[config.mk]
export PLATFORM = asap7
export DESIGN_NAME = nerv_mem_arbiter
export DESIGN_NICKNAME = d
export VERILOG_FILES = /design/src/rtl/nerv_mem_arbiter.sv
export SDC_FILE = /design/constraint.sdc
export NUM_CORES = 1
export LEC_CHECK = 0
export ABC_AREA = 1
export BUFFER_PORTS_ARGS = -buffer_cell BUFx3_ASAP7_75t_R
export CAP_MARGIN = 20
export CORE_MARGIN = 1
export CORE_UTILIZATION = 50
export CORNER = BC
export CTS_BUF_LIST = BUFx4_ASAP7_75t_R BUFx8_ASAP7_75t_R
export DETAILED_ROUTE_END_ITERATION = 16
export HOLD_SLACK_MARGIN = 5.0
export PLACE_DENSITY = 0.78
export SYNTH_ARGS = -nofsm -noshare
export SYNTH_HDL_FRONTEND = slang
export SYNTH_SLANG_ARGS = --single-unit
[constraint.sdc]
# times in ps, capacitances in fF
create_clock -name clock -period 567 [get_ports clock]
set_input_delay 113.4 -clock clock [delete_from_list [all_inputs] [get_ports clock]]
set_output_delay 113.4 -clock clock [all_outputs]
set_load 2 [all_outputs]
[src/rtl/nerv_mem_arbiter.sv]
// Shares one single-port memory between the NERV core's fetch and data channels,
// stalling the core while the data access (if any) and then the next fetch complete.
module nerv_mem_arbiter #(
  parameter int unsigned TIMEOUT = 255
) (
  input  logic        clock,
  input  logic        reset_n,
  output logic        stall,
  input  logic [31:0] imem_addr,
  output logic [31:0] imem_data,
  output logic        imem_fault,
  input  logic        dmem_valid,
  input  logic [31:0] dmem_addr,
  input  logic [3:0]  dmem_wstrb,
  input  logic [31:0] dmem_wdata,
  output logic [31:0] dmem_rdata,
  output logic        dmem_fault,
  output logic        mem_req,
  output logic [31:0] mem_addr,
  output logic [3:0]  mem_we,
  output logic [31:0] mem_wdata,
  input  logic [31:0] mem_rdata,
  input  logic        mem_ready,
  input  logic        mem_fault
);

  typedef enum logic [1:0] {BOOT, DATA, INSN, RESP} state_e;

  localparam logic [8:0] TimeoutLim = 9'(TIMEOUT);

  state_e      state_q, state_d;
  logic [7:0]  waitCnt_q, waitCnt_d;
  logic [31:0] fetchAddr_q, fetchAddr_d;
  logic [31:0] dAddr_q, dAddr_d;
  logic [3:0]  dWstrb_q, dWstrb_d;
  logic [31:0] dWdata_q, dWdata_d;
  logic [31:0] imemData_q, imemData_d;
  logic        imemFault_q, imemFault_d;
  logic [31:0] dmemRdata_q, dmemRdata_d;
  logic        dmemFault_q, dmemFault_d;
  logic [8:0]  waitNext;
  logic        timeout;

  always_ff @(posedge clock or negedge reset_n) begin
    if (!reset_n) begin
      state_q     <= BOOT;
      waitCnt_q   <= '0;
      fetchAddr_q <= '0;
      dAddr_q     <= '0;
      dWstrb_q    <= '0;
      dWdata_q    <= '0;
      imemData_q  <= '0;
      imemFault_q <= 1'b0;
      dmemRdata_q <= '0;
      dmemFault_q <= 1'b0;
    end else begin
      state_q     <= state_d;
      waitCnt_q   <= waitCnt_d;
      fetchAddr_q <= fetchAddr_d;
      dAddr_q     <= dAddr_d;
      dWstrb_q    <= dWstrb_d;
      dWdata_q    <= dWdata_d;
      imemData_q  <= imemData_d;
      imemFault_q <= imemFault_d;
      dmemRdata_q <= dmemRdata_d;
      dmemFault_q <= dmemFault_d;
    end
  end

  // A wait cycle that would bring the counter to TIMEOUT aborts the access instead.
  assign waitNext = {1'b0, waitCnt_q} + 9'd1;
  assign timeout  = !mem_ready && (waitNext >= TimeoutLim);

  always_comb begin
    state_d     = state_q;
    waitCnt_d   = waitCnt_q;
    fetchAddr_d = fetchAddr_q;
    dAddr_d     = dAddr_q;
    dWstrb_d    = dWstrb_q;
    dWdata_d    = dWdata_q;
    imemData_d  = imemData_q;
    imemFault_d = imemFault_q;
    dmemRdata_d = dmemRdata_q;
    dmemFault_d = dmemFault_q;
    stall       = 1'b1;
    mem_req     = 1'b0;
    mem_addr    = fetchAddr_q;
    mem_we      = 4'h0;
    mem_wdata   = dWdata_q;

    case (state_q)
      BOOT: begin
        fetchAddr_d = imem_addr;
        waitCnt_d   = '0;
        state_d     = INSN;
      end
      RESP: begin
        stall       = 1'b0;
        fetchAddr_d = imem_addr;
        dAddr_d     = dmem_addr;
        dWstrb_d    = dmem_wstrb;
        dWdata_d    = dmem_wdata;
        waitCnt_d   = '0;
        if (dmem_valid) begin
          state_d = DATA;
        end else begin
          dmemFault_d = 1'b0;
          state_d     = INSN;
        end
      end
      DATA: begin
        mem_req  = 1'b1;
        mem_addr = dAddr_q;
        mem_we   = dWstrb_q;
        if (mem_ready) begin
          if (dWstrb_q == 4'h0) dmemRdata_d = mem_rdata;
          dmemFault_d = mem_fault;
          waitCnt_d   = '0;
          state_d     = INSN;
        end else if (timeout) begin
          if (dWstrb_q == 4'h0) dmemRdata_d = '0;
          dmemFault_d = 1'b1;
          waitCnt_d   = '0;
          state_d     = INSN;
        end else begin
          waitCnt_d = waitNext[7:0];
        end
      end
      INSN: begin
        mem_req = 1'b1;
        if (mem_ready) begin
          imemData_d  = mem_rdata;
          imemFault_d = mem_fault;
          waitCnt_d   = '0;
          state_d     = RESP;
        end else if (timeout) begin
          imemData_d  = '0;
          imemFault_d = 1'b1;
          waitCnt_d   = '0;
          state_d     = RESP;
        end else begin
          waitCnt_d = waitNext[7:0];
        end
      end
      default: state_d = BOOT;
    endcase
  end

  assign imem_data  = imemData_q;
  assign imem_fault = imemFault_q;
  assign dmem_rdata = dmemRdata_q;
  assign dmem_fault = dmemFault_q;

endmodule

==> results.yml, run 1 <==
floorplanning:
  die-area_sq_um: 325
  start_util_pct: 50.4
  dieWidth_um: 18.0
  dieHeight_um: 18.0
  ios: 273
  fp.coreArea_sq_um: 255
  row_count: 59
detailed_routing:
  wl_per_cell_um: 1.95
  via_per_inst: 6.39
  drtAntennaViolNets: 0
  drc: 0
  finalWirelength_um: 2770
  num_vias: 9060
  drtIter0Drc: 230
  dr.pass1.iters: 3
clock_tree:
  worstSkewPairLatency_ps: 59
  cts_tree: "built"
  numCtsBuffers: 17
  htree_num_levels: 4
  cts_max_path_buffers: 2
  hold_buffers: 0
  cts_sinks: 176
  post_cts_resized: 0
  cts_root_buf: "BUFx4"
  cts_setup_buffers: 0
  clk_pin_slew_ps: 16
worst_setup_path:
  r2r-start: "state_q[1]$_DFFE_PN0P_"
  worstSetupPathType: "reg -> out"
  slowest_delay_ps: 61
  crit_chain: "BUFx3, INVx1, NOR2x1, INVx1, BUFx3, OAI21x1, BUFx3"
  cp_max_fo: 39
  crit_path_start_kind: "flip-flop"
  crit_start: "state_q[1]$_DFFE_PN0P_"
  crit_path_end_kind: "output pin"
  crit_top_cell: "BUFx3"
  cp_slowest_cell: "INVx1"
  cp.required_ps: 454
  cp.arrival_ps: 320
synth:
  synthFlopType: "DFFASRHQNx1"
  postSynthCellCount: 865
  syn_avg_cell_area_sq_um: 0.148
  synth_common_cells: "DFFASRHQNx1, NOR2x1, INVx1"
  yosys-top-cells-area: "DFFASRHQNx1, NOR2x1, AO21x1"
  yosysTopAreaCellShare_pct: 51.9
  yosys_warnings: 1
  synthArstFlopShare_pct: 100
  synth_most_common_cell: "DFFASRHQNx1"
  synth_seq_cells: 176
  synth.distinct_cells: 24
  synth_top_cell_by_area: "DFFASRHQNx1"
  syn_area_sq_um: 128
  yosysSeqAreaShare_pct: 51.9
grt:
  gr-usage-all-layers_pct: 10.3
  grt_max_degree: 139
  grt_pass1_wl_um: 4360
  globalRouteOverflowTotal: 0
  grt_pass1_vias: 8421
timing:
  slew_headroom_pct: 32.3
  worst_pin_slew_ps: 217
  drv_slew: 0
  fin_crit_ps: 433
  hold_violations: 0
  fin_tns_setup_ps: 0
  max_clock_freq_mhz: 2310
  setup_viol: 0
  period_share_pct: 76.4
  fin_skew_ps: 4.39
  rsz0062_at_grt: "false"
pwr:
  p_per_area_nw_per_um2: 15900
  max-vdd-ir-drop_mv: 5.47
  p_leak_uw: 0.0779
  fin_total_pwr_uw: 2640
placed_design:
  placement.io_buffers: 272
  routabilityCongestion: 0.556
  dp_hpwl_um: 2050
layout:
  layout.nets: 1423
  drive_gt1_share_pct: 30.3
  areaGrowthSynthToFinish_pct: 29.5
  antennaDiodeCount: 0
  fillCellCount: 1367
flow_run:
  maxCapViolations: 0
outcome:
  status: "finished clean"
min_path:
  hold_start: "imem_data[21]$_DFFE_PN0P_"
  hold_path_class: "reg -> reg"
[sequential cells by signal, indices dropped and copies added (netlist names)]
name	cells
dAddr_q	32
dWstrb_q	4
dmem_fault	1
dmem_rdata	32
fetchAddr_q	32
imem_data	32
imem_fault	1
mem_wdata	32
state_q	2
waitCnt_q	8
[cells by family (layout without fill, tap and decap cells)]
family                 count (synthesis)  after routing  share of synthesized area [%]
other                                  1            176                         0.0341
AO/OA/AOI/OAI                        238            238                           19.0
flip-flops                           176            176                           51.9
XOR/XNOR                               4              4                          0.499
buffers and inverters                173            432                           7.52
AND/OR/NAND/NOR                      273            273                           21.0
[where the power goes]
group          total (uW)  leakage, uW  switching, uW  internal, uW
combinational        1340       0.0539            711           625
sequential            943       0.0201            169           773
clock                 358      0.00385            203           156
total                2640       0.0779           1080          1550
[metrics by stage]
step | instances | utilization (%) | cell area, sq um | setup slack [ps] | hold WS (ps)
after floorplan | 1040 | - | 136 | 271 | 38.1
after global placement | 1384 | 62.8 | 160 | 198 | 39.1
after detailed placement | 1384 | 62.8 | 160 | 192 | 39.6
after CTS | 1416 | 65.2 | 166 | 126 | 39.7
after global routing | 1417 | 65.3 | 166 | 117 | 40.3
final | 1417 | 65.3 | 166 | 134 | 39.4
[final cells by class]
cell class,instances,area (sq um),share of cell area [%]
Clock buffer,17,2.90,1.75
Clock inverter,15,3.09,1.86
Inverter,116,5.09,3.06
Multi-Input combinational cell,515,52.1,31.3
Sequential cell,176,66.7,40.1
Tap cell,118,3.44,2.07
Tie cell,176,7.70,4.63
Timing Repair Buffer,284,25.3,15.2
[critical path, delay by kind of cell, from the launching register on]
kind | cells | cell delay, ps
buffers and inverters | 5 | 169
AOI/OAI and AO/OA | 1 | 12
and+or+nand+nor | 1 | 23
DFF | 1 | 40
[layout by cell type (no fill, tap or decap), types with 2 or more instances in the layout]
cell,instances
AND2x2,33
AND3x1,5
AND4x1,2
AO21x1,100
AOI21x1,37
BUFx3,280
BUFx6f,3
BUFx8,16
CKINVDCx5p33,2
CKINVDCx6p67,4
DFFASRHQNx1,176
INVx1,115
INVx2,2
INVx5,5
NAND2x1,73
NAND2x2,3
NAND3x1,36
NOR2x1,115
NOR2x2,3
NOR3x1,2
OA21x2,32
OAI21x1,68
TIEHIx1,176
XNOR2x2,2
XOR2x2,2
[layer usage]
metal,part of all wire [%],track usage (%),vias to the layer above,wire (um)
M1,-,-,3384,-
M2,35,23.8,4882,967
M3,44,18.7,626,1230
M4,15,5.56,158,426
M5,5.2,3.69,6,144
M6,0,0,4,0
M7,0,0,-,0
[path summary, 6_finish.rpt]
| kind | to | cells past startpoint | slack (ps) |
|---|---|---|---|
| max | mem_addr[3] | 7 | 134 |
| min | imem_data[21]$_DFFE_PN0P_ | 1 | 39 |
| max reg2reg | dmem_rdata[6]$_DFFE_PN0P_ | 8 | 218 |
| min reg2reg | imem_data[21]$_DFFE_PN0P_ | 1 | 39 |
| max in group asynchronous | fetchAddr_q[15]$_DFFE_PN0P_ | 2 | 383 |
| min in group asynchronous | imem_data[25]$_DFFE_PN0P_ | 1 | 56 |
Power figures use the tool's default switching activity.
==> run 2, diff against run 1 <==
--- a/config.mk
+++ b/config.mk
@@ -14,7 +14,7 @@
 export CTS_BUF_LIST = BUFx4_ASAP7_75t_R BUFx8_ASAP7_75t_R
 export DETAILED_ROUTE_END_ITERATION = 16
 export HOLD_SLACK_MARGIN = 5.0
-export PLACE_DENSITY = 0.78
+export PLACE_DENSITY = 0.81
 export SYNTH_ARGS = -nofsm -noshare
 export SYNTH_HDL_FRONTEND = slang
 export SYNTH_SLANG_ARGS = --single-unit
==> constraint.sdc (replaced) <==
# times in ps, capacitances in fF
create_clock -name clock -period 360 [get_ports clock]
set_input_delay 72 -clock clock [delete_from_list [all_inputs] [get_ports clock]]
set_output_delay 72 -clock clock [all_outputs]
set_load 2 [all_outputs]
==> run 2 against run 1 <==
Net effect:
- register-to-register slack got worse by 150 ps
- sequential cell count did not move
- sequential share of layout area fell by 0.14 points
- cell count rose by 0.42%
- global-route usage rose by 0.14 points
- via count rose by 0.52%
- clock skew rose by 1.7 ps
- final area rose by 0.35%
- wire length rose by 2.0%
- critical path depth fell by 2
- utilization rose by 0.23 points
==> results.yml, run 2 (synthesized netlist as in run 1, its figures left out) <==
outcome:
  status: "finished clean"
grt:
  grt_pass1_vias: 8590
  gr-usage-all-layers_pct: 10.5
  globalRouteOverflowTotal: 0
  grt_pass1_wl_um: 4430
  grt_max_degree: 63
clock_tree:
  post_cts_resized: 0
  cts_tree: "built"
  cts_max_path_buffers: 2
  worstSkewPairLatency_ps: 61
  numCtsBuffers: 17
  htree_num_levels: 4
  cts_root_buf: "BUFx4"
  hold_buffers: 0
  cts_sinks: 176
  clk_pin_slew_ps: 16
  cts_setup_buffers: 0
detailed_routing:
  num_vias: 9107
  drtIter0Drc: 220
  drtAntennaViolNets: 0
  drt-m2-wl_um: 999
  wl_per_cell_um: 1.98
  finalWirelength_um: 2820
  via_per_inst: 6.40
  wl_m3_um: 1270
  drc: 0
  dr.pass1.iters: 2
  wl_m4_um: 426
pwr:
  switching_share_pct: 41.4
  power.internal_uw: 2430
  seqPwrFrac_pct: 35.8
  p_sw_uw: 1720
  p_leak_uw: 0.0787
  fin_total_pwr_uw: 4150
  combPwrFrac_pct: 50.6
  clock_power_share_pct: 13.6
  max-vdd-ir-drop_mv: 8.75
  p_per_area_nw_per_um2: 24900
worst_setup_path:
  cp_max_fo: 25
  crit_chain: "NOR2x1, INVx1, BUFx6f, OAI21x1, BUFx3"
  cp.required_ps: 288
  crit_path_end_kind: "output pin"
  cp_slowest_cell: "DFFASRHQNx1"
  worstSetupPathType: "reg -> out"
  crit_family: "buffers and inverters"
  crit_path_start_kind: "flip-flop"
  crit_buf_inv: 3
  rrSetupSlack_ps: 73
  slowest_delay_ps: 54
  cp.arrival_ps: 268
floorplanning:
  ios: 273
  dieHeight_um: 18.0
  start_util_pct: 50.4
  row_count: 59
  die-area_sq_um: 325
  fp.coreArea_sq_um: 255
  dieWidth_um: 18.0
layout:
  final_cell_mix: "BUFx3, DFFASRHQNx1, TIEHIx1, INVx1, NOR2x1"
  antennaDiodeCount: 0
  areaGrowthSynthToFinish_pct: 29.9
  drive_gt1_share_pct: 30.6
  layout.nets: 1429
  layout_commonest_cell: "BUFx3"
timing:
  fin_crit_ps: 340
  hold_violations: 0
  max_clock_freq_mhz: 2940
  rsz0062_at_grt: "false"
  worst_pin_slew_ps: 134
  slew_headroom_pct: 58.0
  period_share_pct: 94.6
  fin_skew_ps: 6.05
  drv_slew: 0
  setup_viol: 0
  setup_ws_ps: 19.5
  fin_tns_setup_ps: 0
  fin_worst_hold_slack_ps: 19.8
flow_run:
  maxCapViolations: 0
placed_design:
  dp_hpwl_um: 2120
  placement.io_buffers: 272
  routabilityCongestion: 0.574
  pre_cts_slack_ps: 79.1
min_path:
  hold_path_class: "in -> reg"
[run 2: changes by cell type in the layout (fill, tap and decap cells not counted)]
cell	delta
BUFx16f	-1
BUFx3	+2
BUFx6f	+5
[run 2: final timing paths]
path,startpoint,end,cells past startpoint
min in group asynchronous,reset_n,dmem_rdata[25]$_DFFE_PN0P_,1
worst min register to register,imem_data[16]$_DFFE_PN0P_,imem_data[16]$_DFFE_PN0P_,1
max in group asynchronous,reset_n,dAddr_q[12]$_DFFE_PN0P_,2
worst max register to register,waitCnt_q[0]$_DFF_PN0_,dmem_rdata[3]$_DFFE_PN0P_,10
worst max-delay path,state_q[0]$_DFFE_PN0P_,mem_addr[27],5
worst min-delay path,dmem_valid,state_q[1]$_DFFE_PN0P_,2
[run 2: layout make-up]
class / count / area [sq um]
Inverter: 116 / 5.09
Multi-Input combinational cell: 515 / 52.1
Timing Repair Buffer: 290 / 25.8
Tap cell: 118 / 3.44
Tie cell: 176 / 7.70
Clock buffer: 17 / 2.90
Clock inverter: 15 / 3.09
Sequential cell: 176 / 66.7
Fill cell: 1339 / 87.8
[run 2: stage by stage]
step	cell area, sq um	instances	utilization [%]
after floorplan	136	1040	-
after global placement	161	1391	63.2
after detailed placement	161	1391	63.2
after CTS	167	1423	65.5
after global routing	167	1423	65.5
final	167	1423	65.5
[run 2: per-layer routing]
layer  share of wire (%)  track usage (%)  up-vias
M7                     0                0        -
M6                     0                0        4
M5                   4.3             2.90        4
M4                    15             5.90      145
M3                    45             19.3      648
M2                    35             24.1     4910
M1                     -                -     3396
[run 2: power by group through the flow]
stage	Combinational (uW)	Clock, uW	Sequential, uW
after floorplan	1510	0	1470
after global placement	2080	0	1500
after detailed placement	2100	0	1500
after CTS	2110	569	1490
after global routing	2200	589	1500
final	2100	565	1490
==> run 3, diff against run 2 <==
--- a/config.mk
+++ b/config.mk
@@ -8,13 +8,14 @@
 export ABC_AREA = 1
 export BUFFER_PORTS_ARGS = -buffer_cell BUFx3_ASAP7_75t_R
 export CAP_MARGIN = 20
+export CORE_ASPECT_RATIO = 1.25
 export CORE_MARGIN = 1
 export CORE_UTILIZATION = 50
 export CORNER = BC
 export CTS_BUF_LIST = BUFx4_ASAP7_75t_R BUFx8_ASAP7_75t_R
 export DETAILED_ROUTE_END_ITERATION = 16
 export HOLD_SLACK_MARGIN = 5.0
-export PLACE_DENSITY = 0.81
+export PLACE_DENSITY = 0.9
 export SYNTH_ARGS = -nofsm -noshare
 export SYNTH_HDL_FRONTEND = slang
 export SYNTH_SLANG_ARGS = --single-unit
==> constraint.sdc (replaced) <==
# times in ps, capacitances in fF
create_clock -name clock -period 300 [get_ports clock]
set_input_delay 60 -clock clock [delete_from_list [all_inputs] [get_ports clock]]
set_output_delay 60 -clock clock [all_outputs]
set_load 2 [all_outputs]
==> run 3 against run 2 <==
Net effect:
- the run now ends with max-slew violations unresolved
- clock skew decreased by 2.1 ps
- combinational power up 23%
- critical path depth is the same
- setup slack worse by 15 ps
- non-clock buffer count increased by 7
- critical path type is now reg -> reg
- count of clock-buffer cells in the layout rose by 4
- sequential power is 19% higher
- global-route usage about the same
- register-to-register slack got worse by 68 ps
- worst hold slack got worse by 9.3 ps
- via count rose by 0.80%
- utilization is essentially flat
==> results.yml, run 3 (synthesized netlist as in run 1, its figures left out) <==
layout:
  drive_gt1_share_pct: 31.0
  final_cells: 1442
  final_cell_mix: "BUFx3, DFFASRHQNx1, TIEHIx1, INVx1, NOR2x1"
  layout_commonest_cell: "BUFx3"
  antennaDiodeCount: 0
  areaGrowthSynthToFinish_pct: 29.7
  layout.nets: 1436
clock_tree:
  cts_setup_buffers: 0
  worstSkewPairLatency_ps: 58
  cts_tree: "built"
  cts_max_path_buffers: 2
  numCtsBuffers: 17
  htree_num_levels: 4
  cts_root_buf: "BUFx4"
  cts_sinks: 176
  clk_pin_slew_ps: 14
timing:
  fin_worst_hold_slack_ps: 10.4
  drv_slew: 9
  worst_pin_slew_ps: 321
  fin_crit_ps: 295
  fin_skew_ps: 4.00
  max_clock_freq_mhz: 3390
  hold_violations: 0
  rsz0062_at_grt: "false"
  period_share_pct: 98.3
  setup_ws_ps: 4.96
  setup_viol: 0
  fin_tns_setup_ps: 0
  slew_headroom_pct: -0.321
grt:
  globalRouteOverflowTotal: 0
  grt_pass1_wl_um: 4370
  gr-usage-all-layers_pct: 10.5
  grt_pass1_vias: 8762
  grt_max_degree: 121
detailed_routing:
  num_vias: 9180
  dr.pass1.iters: 4
  drt-m2-wl_um: 876
  wl_m4_um: 361
  wl_per_cell_um: 1.91
  drc: 0
  wl_m3_um: 1350
  drtIter0Drc: 303
  finalWirelength_um: 2750
  via_per_inst: 6.37
  drtAntennaViolNets: 0
outcome:
  status: "complete, but fails checks"
  violations: "max-slew violations"
floorplanning:
  fp.coreArea_sq_um: 254
  die-area_sq_um: 325
  row_count: 66
  ios: 273
  start_util_pct: 50.6
  dieHeight_um: 19.9
  dieWidth_um: 16.3
worst_setup_path:
  crit_path_start_kind: "flip-flop"
  cp-endpoint: "mem_wdata[2]$_DFFE_PN0P_"
  rrSetupSlack_ps: 5
  r2r-start: "state_q[1]$_DFFE_PN0P_"
  crit_start: "state_q[1]$_DFFE_PN0P_"
  crit_path_end_kind: "flip-flop"
  cp.arrival_ps: 337
  ff2ff_path_depth: 5
  cp.required_ps: 342
  worstSetupPathType: "reg -> reg"
  r2r_end: "mem_wdata[2]$_DFFE_PN0P_"
  cp_max_fo: 120
min_path:
  hold_start: "dmem_valid"
  hold_path_class: "in -> reg"
placed_design:
  pre_cts_slack_ps: 35.0
  dp.cells: 1412
  dp_hpwl_um: 2110
  routabilityCongestion: 0.584
  placement.io_buffers: 272
pwr:
  fin_total_pwr_uw: 4990
  p_per_area_nw_per_um2: 30000
  max-vdd-ir-drop_mv: 10.3
  p_leak_uw: 0.0796
flow_run:
  maxCapViolations: 0
-- run 3: changes by cell type in the layout (fill, tap and decap cells not counted), sizes merged --
cell | previous run | this run
INV | 124 | 125
CKINVDC | 7 | 0
BUF | 307 | 318
-- run 3: metrics by stage --
step           instance area, sq um  utilization, %
6_report                        167            65.6
4_1_cts                         167            65.6
5_1_grt                         167            65.6
3_3_place_gp                    162            63.9
2_1_floorplan                   136               -
3_5_place_dp                    162            63.9
-- run 3: worst min-delay path by stage --
stage,slack (ps),cells after the start,endpoint
after detailed placement,40,1,imem_data[2]$_DFFE_PN0P_
final,10,2,state_q[1]$_DFFE_PN0P_
after CTS,6,2,state_q[1]$_DFFE_PN0P_
after global placement,39,1,imem_data[5]$_DFFE_PN0P_
after global routing,5,2,dAddr_q[18]$_DFFE_PN0P_
after floorplan,38,1,imem_data[31]$_DFFE_PN0P_
-- run 3: worst max-delay path, stage by stage (launching register included) --
cell	delay, ps
DFFASRHQNx1	43
BUFx3	38
NOR2x2	25
BUFx24	27
NOR2x1	26
AO21x1	17
-- run 3: routing by layer --
layer  track usage [%]  share of wire [%]
M2                22.4                 32
M3                20.8                 49
M4                4.64                 13
M5                3.65                5.9
M6                   0                  0
M7                   0                  0
-- run 3: repair_timing --
item | 4_1_cts | 5_1_grt
resized for setup | 3 | 0
hold buffers | 0 | 0
endpoints found under the setup margin | 25 | 0
-- run 3: area by class of cell --
class | count | area (sq um)
repair buffers | 297 | 26.8
multi-input cells | 515 | 52.1
tie cells | 176 | 7.70
fillers | 1202 | 87.5
well taps | 132 | 3.85
inverters | 116 | 5.12
clock inverters | 9 | 0.714
clock buffers | 21 | 3.53
flip-flops and latches | 176 | 66.7
-- run 3: where the power goes --
part / switching (uW) / internal [uW] / total, uW
clock: 317 / 318 / 635
sequential: 317 / 1460 / 1780
combinational: 1360 / 1220 / 2580
total: 1990 / 3000 / 4990
